File: config.mk
export PLATFORM = ihp-sg13g2
export DESIGN_NAME = alu_arbiter
export DESIGN_NICKNAME = d
export VERILOG_FILES = /design/src/rtl/kgp_alu_pkg.sv /design/src/rtl/alu_arb_pick.sv /design/src/rtl/alu_arbiter.sv
export SDC_FILE = /design/constraint.sdc
export NUM_CORES = 1
export LEC_CHECK = 0
export ABC_AREA = 1
export BUFFER_PORTS_ARGS = -buffer_cell sg13g2_buf_4
export CAP_MARGIN = 20
export CORE_AREA = 18 18 167 170
export CTS_CLUSTER_SIZE = 4
export DETAILED_ROUTE_END_ITERATION = 16
export DIE_AREA = 0 0 185 188
export MAX_ROUTING_LAYER = Metal4
export PLACE_DENSITY = 0.9
export SETUP_SLACK_MARGIN = 0.3
export SYNTH_ARGS = -nofsm -noshare
export SYNTH_HDL_FRONTEND = slang
export SYNTH_HIERARCHICAL = 1
export SYNTH_SLANG_ARGS = --single-unit
File: constraint.sdc
create_clock -name clk -period 1 [get_ports clk]
set_input_delay 0.15 -clock clk [delete_from_list [all_inputs] [get_ports clk]]
set_output_delay 0.15 -clock clk [all_outputs]
set_load 0.1 [all_outputs]
File: src/rtl/kgp_alu_pkg.sv
// Shared definitions for the KGP-RISC ALU arbiter: ALU control codes and FSM state encoding.
package kgp_alu_pkg;

  localparam logic [3:0] ALU_ADD  = 4'b0000;
  localparam logic [3:0] ALU_COMP = 4'b0001;
  localparam logic [3:0] ALU_AND  = 4'b0010;
  localparam logic [3:0] ALU_XOR  = 4'b0011;
  localparam logic [3:0] ALU_SHLL = 4'b0100;
  localparam logic [3:0] ALU_SHRL = 4'b0101;
  localparam logic [3:0] ALU_SHRA = 4'b0110;
  localparam int         ALU_VAR_BIT = 3;

  typedef enum logic [1:0] {
    IDLE = 2'd0,
    EXEC = 2'd1,
    RESP = 2'd2
  } arb_state_t;

endpackage

File: src/rtl/alu_arb_pick.sv
// Combinational grant selector for the two ALU requesters.
// ALU_ARB_FIXED_PRIO_EN: when defined, requester 0 wins every tie; otherwise round-robin.
module alu_arb_pick (
  input  logic [1:0] req_valid,
  input  logic       last_grant,
  output logic       grant_valid,
  output logic       grant_idx
);

`ifdef ALU_ARB_FIXED_PRIO_EN
  logic unused_last_grant;
  assign unused_last_grant = last_grant;
`endif

  // Pick the winner; a tie goes to the requester not served last time.
  always_comb begin
    grant_valid = |req_valid;
    grant_idx   = 1'b0;
    case (req_valid)
      2'b01:   grant_idx = 1'b0;
      2'b10:   grant_idx = 1'b1;
`ifdef ALU_ARB_FIXED_PRIO_EN
      2'b11:   grant_idx = 1'b0;
`else
      2'b11:   grant_idx = ~last_grant;
`endif
      default: grant_idx = 1'b0;
    endcase
  end

endmodule

File: src/rtl/alu_arbiter.sv
// Shares one KGP-RISC ALU between the execute stage (req 0) and the branch/address unit (req 1).
// Build option ALU_ARB_FIXED_PRIO_EN (in alu_arb_pick) selects fixed priority instead of round-robin.
module alu_arbiter
  import kgp_alu_pkg::*;
#(
  parameter int DATA_W  = 32,
  parameter int SHAMT_W = 5,
  parameter int CTRL_W  = 4
) (
  input  logic                 clk,
  input  logic                 rst,
  input  logic [1:0]           req_valid,
  output logic [1:0]           req_ready,
  input  logic [2*DATA_W-1:0]  req_in1,
  input  logic [2*DATA_W-1:0]  req_in2,
  input  logic [2*SHAMT_W-1:0] req_shamt,
  input  logic [2*CTRL_W-1:0]  req_ctrl,
  output logic [1:0]           resp_valid,
  input  logic [1:0]           resp_ready,
  output logic [DATA_W-1:0]    resp_out,
  output logic                 resp_flag,
  output logic [DATA_W-1:0]    alu_input1,
  output logic [DATA_W-1:0]    alu_input2,
  output logic [SHAMT_W-1:0]   alu_shamt,
  output logic [CTRL_W-1:0]    alu_control,
  input  logic [DATA_W-1:0]    alu_out,
  input  logic                 alu_flag
);

  arb_state_t         state;
  logic               grant;
  logic               last_grant;
  logic [DATA_W-1:0]  op_in1;
  logic [DATA_W-1:0]  op_in2;
  logic [SHAMT_W-1:0] op_shamt;
  logic [CTRL_W-1:0]  op_ctrl;
  logic [DATA_W-1:0]  res_out;
  logic               res_flag;
  logic               grant_valid;
  logic               grant_idx;

  alu_arb_pick u_pick (
    .req_valid   (req_valid),
    .last_grant  (last_grant),
    .grant_valid (grant_valid),
    .grant_idx   (grant_idx)
  );

  // Accept only the selected requester, and only while idle.
  always_comb begin
    req_ready = 2'b00;
    if (state == IDLE && grant_valid) begin
      req_ready[grant_idx] = 1'b1;
    end else begin
      req_ready = 2'b00;
    end
  end

  // Present the held result to the requester that owns it.
  always_comb begin
    resp_valid = 2'b00;
    if (state == RESP) begin
      resp_valid[grant] = 1'b1;
    end else begin
      resp_valid = 2'b00;
    end
  end

  // Transaction FSM: capture operands, sample the ALU once, hold the result until taken.
  always_ff @(posedge clk) begin
    if (rst) begin
      state      <= IDLE;
      grant      <= 1'b0;
      last_grant <= 1'b1;
      op_in1     <= {DATA_W{1'b0}};
      op_in2     <= {DATA_W{1'b0}};
      op_shamt   <= {SHAMT_W{1'b0}};
      op_ctrl    <= {CTRL_W{1'b0}};
      res_out    <= {DATA_W{1'b0}};
      res_flag   <= 1'b0;
    end else begin
      case (state)
        IDLE: begin
          if (grant_valid) begin
            grant    <= grant_idx;
            op_in1   <= grant_idx ? req_in1[2*DATA_W-1:DATA_W]    : req_in1[DATA_W-1:0];
            op_in2   <= grant_idx ? req_in2[2*DATA_W-1:DATA_W]    : req_in2[DATA_W-1:0];
            op_shamt <= grant_idx ? req_shamt[2*SHAMT_W-1:SHAMT_W] : req_shamt[SHAMT_W-1:0];
            op_ctrl  <= grant_idx ? req_ctrl[2*CTRL_W-1:CTRL_W]    : req_ctrl[CTRL_W-1:0];
            state    <= EXEC;
          end
        end
        EXEC: begin
          res_out  <= alu_out;
          res_flag <= alu_flag;
          state    <= RESP;
        end
        RESP: begin
          if (resp_ready[grant]) begin
            last_grant <= grant;
            state      <= IDLE;
          end
        end
        default: state <= IDLE;
      endcase
    end
  end

  assign alu_input1  = op_in1;
  assign alu_input2  = op_in2;
  assign alu_shamt   = op_shamt;
  assign alu_control = op_ctrl;
  assign resp_out    = res_out;
  assign resp_flag   = res_flag;

endmodule

==> impl_results.md, run 1 <==
- Largest family of logic cells by synthesized area: simple AND/OR/NAND/NOR gates
- Halt Reason: [ERROR DPL-0038] Utilization greater than 100%, impossible to legalize
- Largest net degree at the start of global routing: 17
- Syn. warnings: 4
- Hpwl dp: 24700 um
- CTS buffer count: 17
- CTS root buf: buf_8
- Status: stopped before the end
- H-tree level count: 4
- Worst EP post-GRT repair: alu_input2[22]$_SDFFE_PP0P_/D
- Failed at: global routing
- # port buffers: 294
- Syn Inst Count: 730
- Sequential area share after synthesis: 0.507
- Post-synthesis xor/xnor area fraction: 0
- Syn Area/Cell: 14.6 um2
- Mux cell area share after synthesis: 0
- Yosys reg bits: 110
- Worst-path end type: register data pin
- I/O pins: 295
- TritonCTS Sinks: 110
- Placed inst area: 16000 um2
- Simple-gate share of the synthesized area: 0.264
- GP Congestion: 0.736
- Synthesized cell area: 10600 um2
- Initial Util: 0.487
- Num rows: 39
- Die X: 185 um
- Compound-gate portion of the synthesized area: 0.128
- Die Y: 188 um
- Maximum buffer depth of the clock tree: 2
- Synth cell types: 20
kinds of logic after synthesis:
logic type | count (synthesis)
AOI/OAI and AO/OA | 143
buffers and inverters | 93
other | 1
DFF | 110
and+or+nand+nor | 383
metrics by stage:
stage / TNS [ns] / std cells / setup slack [ns]
floorplan: -0.00521 / 839 / -0.00521
global placement: -0.00663 / 1165 / -0.00546
detailed placement: -1.81 / 1166 / -0.137
CTS: -0.357 / 1277 / -0.0856
cells in the mapped netlist:
library cell | number | area share
inv_1 | 38 | 0.019
tiehi | 1 | 0.00068
nor3_2 | 1 | 0.0015
nand2_2 | 1 | 0.0010
nor2_1 | 7 | 0.0048
buf_4 | 5 | 0.0068
inv_2 | 2 | 0.0014
nor2_2 | 2 | 0.0020
nor3_1 | 1 | 0.00085
buf_1 | 9 | 0.0061
nand2_1 | 368 | 0.25
a21oi_2 | 11 | 0.015
a21oi_1 | 97 | 0.083
nand2b_1 | 2 | 0.0017
dfrbpq_1 | 110 | 0.51
nand3_1 | 1 | 0.00085
inv_4 | 1 | 0.0010
buf_2 | 13 | 0.011
o21ai_1 | 35 | 0.030
buf_8 | 25 | 0.055
repair_timing:
item,4_1_cts
endpoints found under the setup margin,220
setup buffers,72
hold endpoints to repair,7
hold buffers,7
pin swaps,31
gates resized for setup,373
==> run 2: changes to the inputs <==
--- a/config.mk
+++ b/config.mk
@@ -8,13 +8,10 @@
 export ABC_AREA = 1
 export BUFFER_PORTS_ARGS = -buffer_cell sg13g2_buf_4
 export CAP_MARGIN = 20
-export CORE_AREA = 18 18 167 170
-export CTS_CLUSTER_SIZE = 4
+export CORE_AREA = 18 18 183 186
 export DETAILED_ROUTE_END_ITERATION = 16
-export DIE_AREA = 0 0 185 188
-export MAX_ROUTING_LAYER = Metal4
-export PLACE_DENSITY = 0.9
-export SETUP_SLACK_MARGIN = 0.3
+export DIE_AREA = 0 0 201 204
+export PLACE_DENSITY_LB_ADDON = 0.15
 export SYNTH_ARGS = -nofsm -noshare
 export SYNTH_HDL_FRONTEND = slang
 export SYNTH_HIERARCHICAL = 1
==> run 2 against run 1 <==
Net effect: the flow now finishes, with violations (max-fanout violations, negative setup slack); synthesized cell count stayed put; synthesized area unchanged.
==> impl_results.md, run 2 <==
- Status: complete, but fails checks
- Failing checks: max-fanout violations, negative setup slack
- CP required: 0.85 ns
- Setup-failing EPs final: 37
- Setup ws final: -0.0665 ns
- Die X: 201 um (+8.6%)
- GP Congestion: 0.578 (-22%)
- Yosys reg bits: 110 (unchanged)
- TritonCTS Sinks: 110 (unchanged)
- Sequential area share after synthesis: 0.507 (unchanged)
- Clock Pin Slew Worst Setup and Hold Paths: 0.03 ns
- Clock Power Share: 0.262
- Worst path top cell family by delay: buffers and inverters
- Synthesized cell area: 10600 um2 (unchanged)
- Share of post-route cells with drive strength above 1: 0.322
- Initial antenna violation count: 0
- Placement Setup Slack: -0.0601 ns (+0.0766 ns)
- Metal2 usage: 0.224
- CTS tree: done
- Syn Inst Count: 730 (unchanged)
- Hpwl dp: 23500 um (-5.0%)
- Top cell type's share of synthesized area: 0.507 (unchanged)
- GR peak layer: Metal2
- # port buffers: 294 (unchanged)
- First-pass GRT wire length: 43000 um
- Clock latency on the worst-skew pair: 0.30 ns
- DR pass1 iterations: 4
- Tmin final: 1.07 ns
- P_sw: 0.00367 W
- Synth top area cells: dfrbpq_1 51%, nand2_1 25%, a21oi_1 8.3%, buf_8 5.5%, o21ai_1 3.0%
- Area Growth Syn to Fin: 65.4%
- Worst-Margin Slew: 0.212 ns
- Worst Path Buf+Inv: 2
- Synth cell types: 20 (unchanged)
- Final Max Slew Viols: 0
- Final core utilization: 0.643
- Sw Share: 0.263
- Most frequent cells in the layout: 367 x nand2_1, 302 x buf_4, 110 x tiehi
- GR Metal4 Demand/Resource: 0.000843
- Top-count cell post-synth: nand2_1
- Syn. warnings: 4 (unchanged)
- Worst path slowest cell: dfrbpq_2
- Worst setup SP type: flop
- CP Capture Type: output pin
- Final hold slack: 0.0173 ns
- Seq pwr share: 0.475
- Max Fclk: 938 MHz
- CP cell instances: a21oi_2, buf_8, nor2_2, buf_8
- I/O pins: 295 (unchanged)
- Fin nets: 1426
- Die area: 41000 um2
- Crit-path max cell delay: 0.20 ns
- Syn Area/Cell: 14.6 um2 (unchanged)
- Main synth FF type: dfrbpq_1
- Max cap viols: 0
- Most frequent CP cell: buf_8
- Routing usage on Metal3: 0.149
- Maximum vdd ir drop: 0.00964 V
- Drt wl/cell: 23.1 um
- CTS root buf: buf_8
- Starting DRT DRC Count: 206
- Unrepaired setup endpoints after global routing: true
- Worst rel slew slack: 0.916
- Lkg Pwr: 770 nW
- Core region area: 27400 um2
- GRT Util Overall: 0.0919
- Max-fanout violation count: 1
- Vias: 5884
- DRC: 0
- Vias per cell: 4.74
- Maximum buffer depth of the clock tree: 2 (unchanged)
- DRT antenna net count: 0
- Initial Util: 0.388 (-0.0980)
- Worst path arrival time: 0.92 ns
- Well Taps: 0
- Largest net degree at the start of global routing: 17
- Total power: 0.0139 W
- Synth cell count leaders: 368 x nand2_1, 110 x dfrbpq_1, 97 x a21oi_1
- Gr ovfl total: 0
- CTS buffer count: 17 (unchanged)
- Hold Fails Final Rpt: 0
- Clock Skews: 0.00255 ns
- Fin crit share: 1.07
- Worst Path Max Fanout: 3
- Most common cell after layout, fill and taps aside: nand2_1
- DRT Wirelength: 28600 um
- Num rows: 44 (+13%)
- Vias in the first global route: 6322
- Ant diodes: 0
- Setup Crit Path Kind: reg2out
- Int Pwr: 0.0103 W
- Gate power share: 0.263
- Die Y: 204 um (+8.5%)
- H-tree level count: 4 (unchanged)
- Worst Hold Class: in2reg
- Area leader, netlist: dfrbpq_1
- PwrDens: 792 nW/um2
[run 2: cell counts after synthesis]
No cell type changed its count.
[run 2: per-stage QoR]
| step | setup TNS [ns] | std cells | area [um2] |
|---|---|---|---|
| 5_1_grt | -6.15 | 1241 | 17600 |
| 3_3_place_gp | -0.358 | 1168 | 15900 |
| 4_1_cts | -0.684 | 1233 | 17400 |
| 2_1_floorplan | -0.268 | 839 | 11400 |
| 6_report | -0.685 | 1241 | 17600 |
| 3_5_place_dp | -0.499 | 1168 | 15900 |
[run 2: kinds of logic (layout without fill, tap and decap cells)]
family | count (synthesis) | count (layout) | share of synthesized area
flip-flops | 110 | 110 | 0.507
buffers and inverters | 93 | 495 | 0.101
other | 1 | 110 | 0.000682
AND/OR/NAND/NOR | 383 | 383 | 0.264
AO/OA/AOI/OAI | 143 | 143 | 0.128
[run 2: worst paths after layout]
path                            slack [ns]                        start  cells after the start                          end
worst max register to register       -0.05        state[1]$_SDFFE_PP0P_                      7    resp_out[11]$_SDFFE_PP0P_
worst min register to register        0.30  alu_input2[13]$_SDFFE_PP0P_                      2  alu_input2[13]$_SDFFE_PP0P_
worst max-delay path                 -0.07      last_grant$_SDFFE_PP1P_                      4                 req_ready[0]
worst min-delay path                  0.02                   alu_out[1]                      3     resp_out[1]$_SDFFE_PP0P_
[run 2: final cells by class]
cell class	instances	area [um2]
multi-input cells	526	4190
inverters	41	236
flip-flops and latches	110	5390
repair buffers	435	6220
clock inverters	2	10.9
fillers	1403	9790
clock buffers	17	749
tie cells	110	798
[run 2: power by group through the flow]
| stage | clock, W | sequential (W) | combinational [W] |
|---|---|---|---|
| after floorplan | 0 | 0.00794 | 0.000950 |
| after global placement | 0 | 0.00666 | 0.00346 |
| after detailed placement | 0 | 0.00667 | 0.00348 |
| after CTS | 0.00375 | 0.00662 | 0.00363 |
| after global routing | 0.00390 | 0.00665 | 0.00388 |
| final | 0.00365 | 0.00662 | 0.00366 |
[run 2: timing repair]
item / in CTS / in global routing
pin swaps: 5 / 2
setup endpoints to repair: 25 / 98
setup buffers: 15 / 8
endpoints found under the hold margin: 32 / 0
resized for setup: 24 / 16
hold buffers: 32 / 0
gates cloned: 0 / 0
[run 2: per-layer routing]
| layer | vias up | routed length, um |
|---|---|---|
| Metal2 | 2543 | 15400 |
| Metal4 | 0 | 327 |
| Metal5 | - | 0 |
| Metal1 | 3284 | - |
| Metal3 | 57 | 12900 |
[run 2: worst reg2reg max path: stages, from the launching register on]
cell	delay (ns)
dfrbpq_2	0.19
buf_1	0.09
buf_2	0.09
nor2_2	0.14
buf_4	0.16
buf_2	0.11
o21ai_1	0.07
a21oi_1	0.07
Note: power is estimated with default switching activity, not from simulation.
==> run 3: changes to the inputs <==
--- a/config.mk
+++ b/config.mk
@@ -12,6 +12,7 @@
 export DETAILED_ROUTE_END_ITERATION = 16
 export DIE_AREA = 0 0 201 204
 export PLACE_DENSITY_LB_ADDON = 0.15
+export SLEW_MARGIN = 10
 export SYNTH_ARGS = -nofsm -noshare
 export SYNTH_HDL_FRONTEND = slang
 export SYNTH_HIERARCHICAL = 1
==> constraint.sdc (replaced) <==
create_clock -name clk -period 1.1 [get_ports clk]
set_input_delay 0.165 -clock clk [delete_from_list [all_inputs] [get_ports clk]]
set_output_delay 0.165 -clock clk [all_outputs]
set_load 0.1 [all_outputs]
==> run 3 against run 2 <==
Net effect: highest routed layer unchanged; utilization decreased by 3.0 points; the flow finishes with violations (max-fanout violations); global-route usage down 0.37 points; critical path depth rose by 1; largest cell class is now registers; routed wire length shrank 2.9%; hold slack improved by 0.0094 ns; sequential cell count did not move; critical endpoint is now req_ready[1]; sequential power down 9.1%.
==> impl_results.md, run 3 (synthesis results as in run 2) <==
- CP Capture Type: output pin
- Starting DRT DRC Count: 212 (+2.9%)
- Initial Util: 0.388 (unchanged)
- GR peak layer: Metal2
- CTS buffer count: 17 (unchanged)
- Die Y: 204 um (unchanged)
- Core region area: 27400 um2 (unchanged)
- Well Taps: 0 (unchanged)
- # port buffers: 294 (unchanged)
- Design area: 16800 um2 (-4.7%)
- Maximum buffer depth of the clock tree: 2 (unchanged)
- CTS root buf: buf_8
- Worst setup startpoint: last_grant$_SDFFE_PP1P_
- Max-fanout violation count: 1 (unchanged)
- H-tree level count: 4 (unchanged)
- GRT Util Overall: 0.0882 (-0.00369)
- Num rows: 44 (unchanged)
- Initial antenna violation count: 0 (unchanged)
- Vias per cell: 4.69 (-1.1%)
- Max Fclk: 919 MHz
- Hold_sp: alu_out[2]
- Drt wl/cell: 23.2 um (+0.45%)
- Hold Fails Final Rpt: 0 (unchanged)
- Clock Pin Slew Worst Setup and Hold Paths: 0.03 ns (about the same)
- Fin crit share: 0.990
- CP required: 0.94 ns (+0.09 ns)
- Failing checks: max-fanout violations
- Worst path arrival time: 0.92 ns (about the same)
- Metal2 usage: 0.207 (-0.0171)
- Clock Skews: 0.00342 ns (+0.000864 ns)
- Status: complete, but fails checks
- Die X: 201 um (unchanged)
- DR pass1 iterations: 4 (unchanged)
- TritonCTS Sinks: 110 (unchanged)
- Area Growth Syn to Fin: 57.7%
- Largest net degree at the start of global routing: 17 (unchanged)
- Layout Cells excl Fill: 1199 (-3.4%)
- GP Congestion: 0.583 (+0.90%)
- GR Metal4 Demand/Resource: 0.00263 (+0.00179)
- Setup-failing EPs final: 0 (-100%)
- Placed inst area: 15800 um2 (-1.1%)
- Hpwl dp: 23600 um (+0.42%)
- Vias in the first global route: 5986 (-5.3%)
- Die area: 41000 um2 (unchanged)
- Most common cell after layout, fill and taps aside: nand2_1
- Clock latency on the worst-skew pair: 0.30 ns (about the same)
- Routing usage on Metal3: 0.148 (-0.000939)
- I/O pins: 295 (unchanged)
- Maximum vdd ir drop: 0.0125 V (+30%)
- Ant diodes: 0 (unchanged)
- Max cap viols: 0 (unchanged)
- Gr ovfl total: 0 (unchanged)
- Lkg Pwr: 789 nW (+2.6%)
- Worst Path Max Fanout: 4 (+1)
- First-pass GRT wire length: 40900 um (-4.8%)
- Worst rel slew slack: 0.923 (+0.00763)
- DRT antenna net count: 0 (unchanged)
- Vias: 5620 (-4.5%)
- Worst-Margin Slew: 0.192 ns (-0.0191 ns)
- Final Max Slew Viols: 0 (unchanged)
- Unrepaired setup endpoints after global routing: true
- Setup Crit Path Kind: reg2out
- Worst setup SP type: flop
- RR Startpoint: last_grant$_SDFFE_PP1P_
- DRC: 0 (unchanged)
- Tmin final: 1.09 ns
- Placed cells: 1170 (+0.17%)
- DRT Wirelength: 27800 um (-2.9%)
- CTS tree: done
- Worst Hold Class: in2reg
- Share of post-route cells with drive strength above 1: 0.323 (+0.00125)
- PwrDens: 742 nW/um2 (-6.3%)
- Fin nets: 1384 (-2.9%)
- Most frequent cells in the layout: 364 x nand2_1, 297 x buf_4, 110 x tiehi
-- run 3: cell types whose count changed in the layout (fill, tap and decap cells not counted), moves of 3 or more --
| cell | before | now |
|---|---|---|
| dlygate4sd3_1 | 32 | 1 |
| buf_4 | 302 | 297 |
| nand2_1 | 367 | 364 |
| nand2_2 | 2 | 5 |
| buf_1 | 48 | 53 |
| buf_8 | 32 | 21 |
-- run 3: power by group --
| group | internal [W] | switching [W] |
|---|---|---|
| registers | 0.00588 | 0.000138 |
| logic | 0.00109 | 0.00202 |
| clock network | 0.00218 | 0.00113 |
| total | 0.00915 | 0.00329 |
-- run 3: final timing paths --
path | end | slack (ns) | cells after the start
worst max-delay path | req_ready[1] | 0.01 | 5
worst min-delay path | resp_out[2]$_SDFFE_PP0P_ | 0.03 | 3
worst min register to register | alu_input2[20]$_SDFFE_PP0P_ | 0.30 | 2
worst max register to register | alu_input1[4]$_SDFFE_PP0P_ | 0.05 | 9
-- run 3: what timing repair did --
action,4_1_cts,5_1_grt
setup buffers,7,3
hold buffers,1,0
endpoints found under the hold margin,1,0
resized for setup,14,22
setup endpoints to repair,10,60
pin swaps,2,2
-- run 3: worst max-delay path, stage by stage, from the launching register on --
cell and delay (ns):
dfrbpq_2 0.20, a21oi_2 0.11, inv_2 0.06, buf_8 0.08, nor2_2 0.06, buf_8 0.12
-- run 3: layout make-up --
type	count	area [um2]
clock buffer	17	749
clock inverter	2	10.9
fill	1518	10600
inverter	41	232
multi-input combinational	526	4200
sequential	110	5390
tie	110	798
timing repair buffer	393	5380
-- run 3: metal layers --
| layer | part of all wire | wire [um] | vias up |
|---|---|---|---|
| Metal1 | - | - | 3193 |
| Metal2 | 0.53 | 14600 | 2386 |
| Metal3 | 0.46 | 12800 | 41 |
| Metal4 | 0.011 | 304 | 0 |
| Metal5 | 0 | 0 | - |
-- run 3: stage by stage --
stage / utilization / hold slack [ns] / total power, W / TNS, ns / setup WS [ns]
floorplan: - / 0.264 / 0.00808 / -0.0738 / -0.0369
global placement: 0.576 / 0.293 / 0.00911 / -0.0148 / -0.00497
detailed placement: 0.576 / 0.296 / 0.00913 / -0.289 / -0.0496
CTS: 0.608 / 0.000159 / 0.0125 / -0.0821 / -0.0426
global route: 0.613 / 0.00175 / 0.0129 / -0.970 / -0.0785
finish: 0.613 / 0.0266 / 0.0124 / 0 / 0.0114
==> run 4: changes to the inputs <==
==> constraint.sdc (replaced) <==
create_clock -name clk -period 1.1 [get_ports clk]
set_input_delay 0.165 -clock clk [delete_from_list [all_inputs] [get_ports clk]]
set_output_delay 0.165 -clock clk [all_outputs]
set_load 0.02 [all_outputs]
==> run 4 against run 3 <==
Net effect: the run still ends with max-fanout violations unresolved; clock skew grew 0.0028 ns; global-route usage hardly changed; sequential cell count is the same; cell count is 0.42% lower; highest routed layer unchanged; largest power group unchanged; final area is 0.22% lower; sequential power about the same; via count decreased by 0.43%; critical path depth is the same; setup slack improved by 0.015 ns.
==> impl_results.md, run 4 (synthesis results as in run 2) <==
- Hpwl dp: 23700 um (+0.52%)
- H-tree level count: 4 (unchanged)
- I/O pins: 295 (unchanged)
- Sw Share: 0.199 (-0.0660)
- Die Y: 204 um (unchanged)
- Die X: 201 um (unchanged)
- Maximum vdd ir drop: 0.0121 V (-3.7%)
- First-pass GRT wire length: 40900 um (about the same)
- Starting DRT DRC Count: 200 (-5.7%)
- Share of post-route cells with drive strength above 1: 0.327 (+0.00386)
- Initial antenna violation count: 0 (unchanged)
- DRT Wirelength: 27600 um (-0.46%)
- GRT Util Overall: 0.0878 (-0.000355)
- Vias in the first global route: 5929 (-0.95%)
- DRC: 0 (unchanged)
- CP Capture Type: output pin
- Worst Hold Class: in2reg
- Total power: 0.0114 W (-8.7%)
- Hold Fails Final Rpt: 0 (unchanged)
- Fin nets: 1379 (-0.36%)
- Most frequent cells in the layout: 364 x nand2_1, 299 x buf_4, 110 x tiehi
- Int Pwr: 0.00911 W (-0.48%)
- Worst rel slew slack: 0.917 (-0.00669)
- Setup-failing EPs final: 0 (unchanged)
- Unrepaired setup endpoints after global routing: true
- Gate power share: 0.179 (-0.071)
- Clock Pin Slew Worst Setup and Hold Paths: 0.03 ns (about the same)
- Worst setup SP type: flop
- Worst path arrival time: 0.91 ns (about the same)
- Vias: 5596 (-0.43%)
- PwrDens: 679 nW/um2 (-8.5%)
- DR pass1 iterations: 4 (unchanged)
- Fill cells: 1532 (+0.92%)
- P_sw: 0.00226 W (-31%)
- Placed cells: 1168 (-0.17%)
- Crit-path max cell delay: 0.19 ns (about the same)
- Metal4 WL: 196 um (-36%)
- Status: complete, but fails checks
- Setup Crit Path Kind: reg2out
- Core region area: 27400 um2 (unchanged)
- Max-fanout violation count: 1 (unchanged)
- Placement Setup Slack: -0.0223 ns (+0.0273 ns)
- Clock latency on the worst-skew pair: 0.30 ns (about the same)
- Most common cell after layout, fill and taps aside: nand2_1
- CP cell instances: a21oi_2, buf_8, buf_16, nor2_2, buf_8
- Seq pwr share: 0.529 (+0.045)
- TritonCTS Sinks: 110 (unchanged)
- Initial Util: 0.388 (unchanged)
- Final Max Slew Viols: 0 (unchanged)
- # port buffers: 294 (unchanged)
- Final core utilization: 0.611 (-0.00133)
- Setup ws final: 0.0268 ns (+0.0154 ns)
- FF-to-FF setup slack: 0.09 ns (+0.04 ns)
- Worst Path Max Fanout: 2 (-2)
- GP Congestion: 0.578 (-0.81%)
- Area Growth Syn to Fin: 57.3%
- Num rows: 44 (unchanged)
- Drt wl/cell: 23.1 um (about the same)
- Max cap viols: 0 (unchanged)
- DRT antenna net count: 0 (unchanged)
- CTS tree: done
- Layout Cells excl Fill: 1194 (-0.42%)
- Gr ovfl total: 0 (unchanged)
- Metal3 wire length: 12600 um (-1.8%)
- Vias per cell: 4.69 (about the same)
- CP required: 0.94 ns (about the same)
- Tmin final: 1.07 ns (-0.0154 ns)
- Most frequent CP cell: buf_8
- Largest net degree at the start of global routing: 17 (unchanged)
- Metal2 wire length: 14800 um (+1.5%)
- Well Taps: 0 (unchanged)
- Max Fclk: 932 MHz (+1.4%)
- Die area: 41000 um2 (unchanged)
- Clock Power Share: 0.291 (+0.025)
- Worst-Margin Slew: 0.209 ns (+0.0168 ns)
- Lkg Pwr: 790 nW (about the same)
- Clock Skews: 0.00620 ns (+0.00278 ns)
- Ant diodes: 0 (unchanged)
- Fin crit share: 0.976 (-0.0140)
- Failing checks: max-fanout violations
- Worst path slowest cell: dfrbpq_2
- CTS buffer count: 17 (unchanged)
- CTS root buf: buf_8
- Maximum buffer depth of the clock tree: 2 (unchanged)
==> run 4: metrics by stage <==
stage	instance area (um2)	TNS, ns	hold WS [ns]
floorplan	11400	0	0.264
global route	16700	-0.0848	0.00521
finish	16700	0	0.0255
CTS	16600	-0.00396	0.00192
detailed placement	15700	-0.0451	0.295
global placement	15700	-0.00892	0.293
==> run 4: final timing paths <==
kind                               startpoint                          end  cells past startpoint
hold reg to reg   alu_input2[27]$_SDFFE_PP0P_  alu_input2[27]$_SDFFE_PP0P_                      2
setup reg to reg      last_grant$_SDFFE_PP1P_  alu_input1[20]$_SDFFE_PP0P_                      9
setup / recovery      last_grant$_SDFFE_PP1P_                 req_ready[0]                      5
hold / removal                            rst  alu_input1[23]$_SDFFE_PP0P_                      2
==> run 4: layer usage <==
metal	track usage	part of all wire
Metal2	0.214	0.54
Metal3	0.143	0.46
Metal4	0	0.0071
Metal5	0	0
==> run 4: power groups by stage <==
stage,sequential (W),combinational [W],clock (W)
6_report,0.00602,0.00204,0.00331
5_1_grt,0.00604,0.00223,0.00351
4_1_cts,0.00602,0.00203,0.00339
3_5_place_dp,0.00606,0.00199,0
3_3_place_gp,0.00606,0.00198,0
2_1_floorplan,0.00623,0.000829,0
==> run 4: critical path, delay by kind of cell (launching register included) <==
kind	cells	cell delay [ns]
buffers and inverters	3	0.26
DFF	1	0.19
AOI/OAI and AO/OA	1	0.09
and+or+nand+nor	1	0.07
==> run 4: area by class of cell <==
type | instances | area [um2] | area share
clock buffer | 17 | 749 | 0.0448
clock inverter | 2 | 10.9 | 0.000650
inverter | 41 | 232 | 0.0139
multi-input combinational | 526 | 4200 | 0.251
sequential | 110 | 5390 | 0.322
tie | 110 | 798 | 0.0477
timing repair buffer | 388 | 5350 | 0.320
==> run 4: what timing repair did <==
action,CTS,global route
cloned,0,0
hold buffers,0,0
setup endpoints to repair,3,34
gates resized for setup,14,20
pin swaps,2,2
setup buffers,5,2
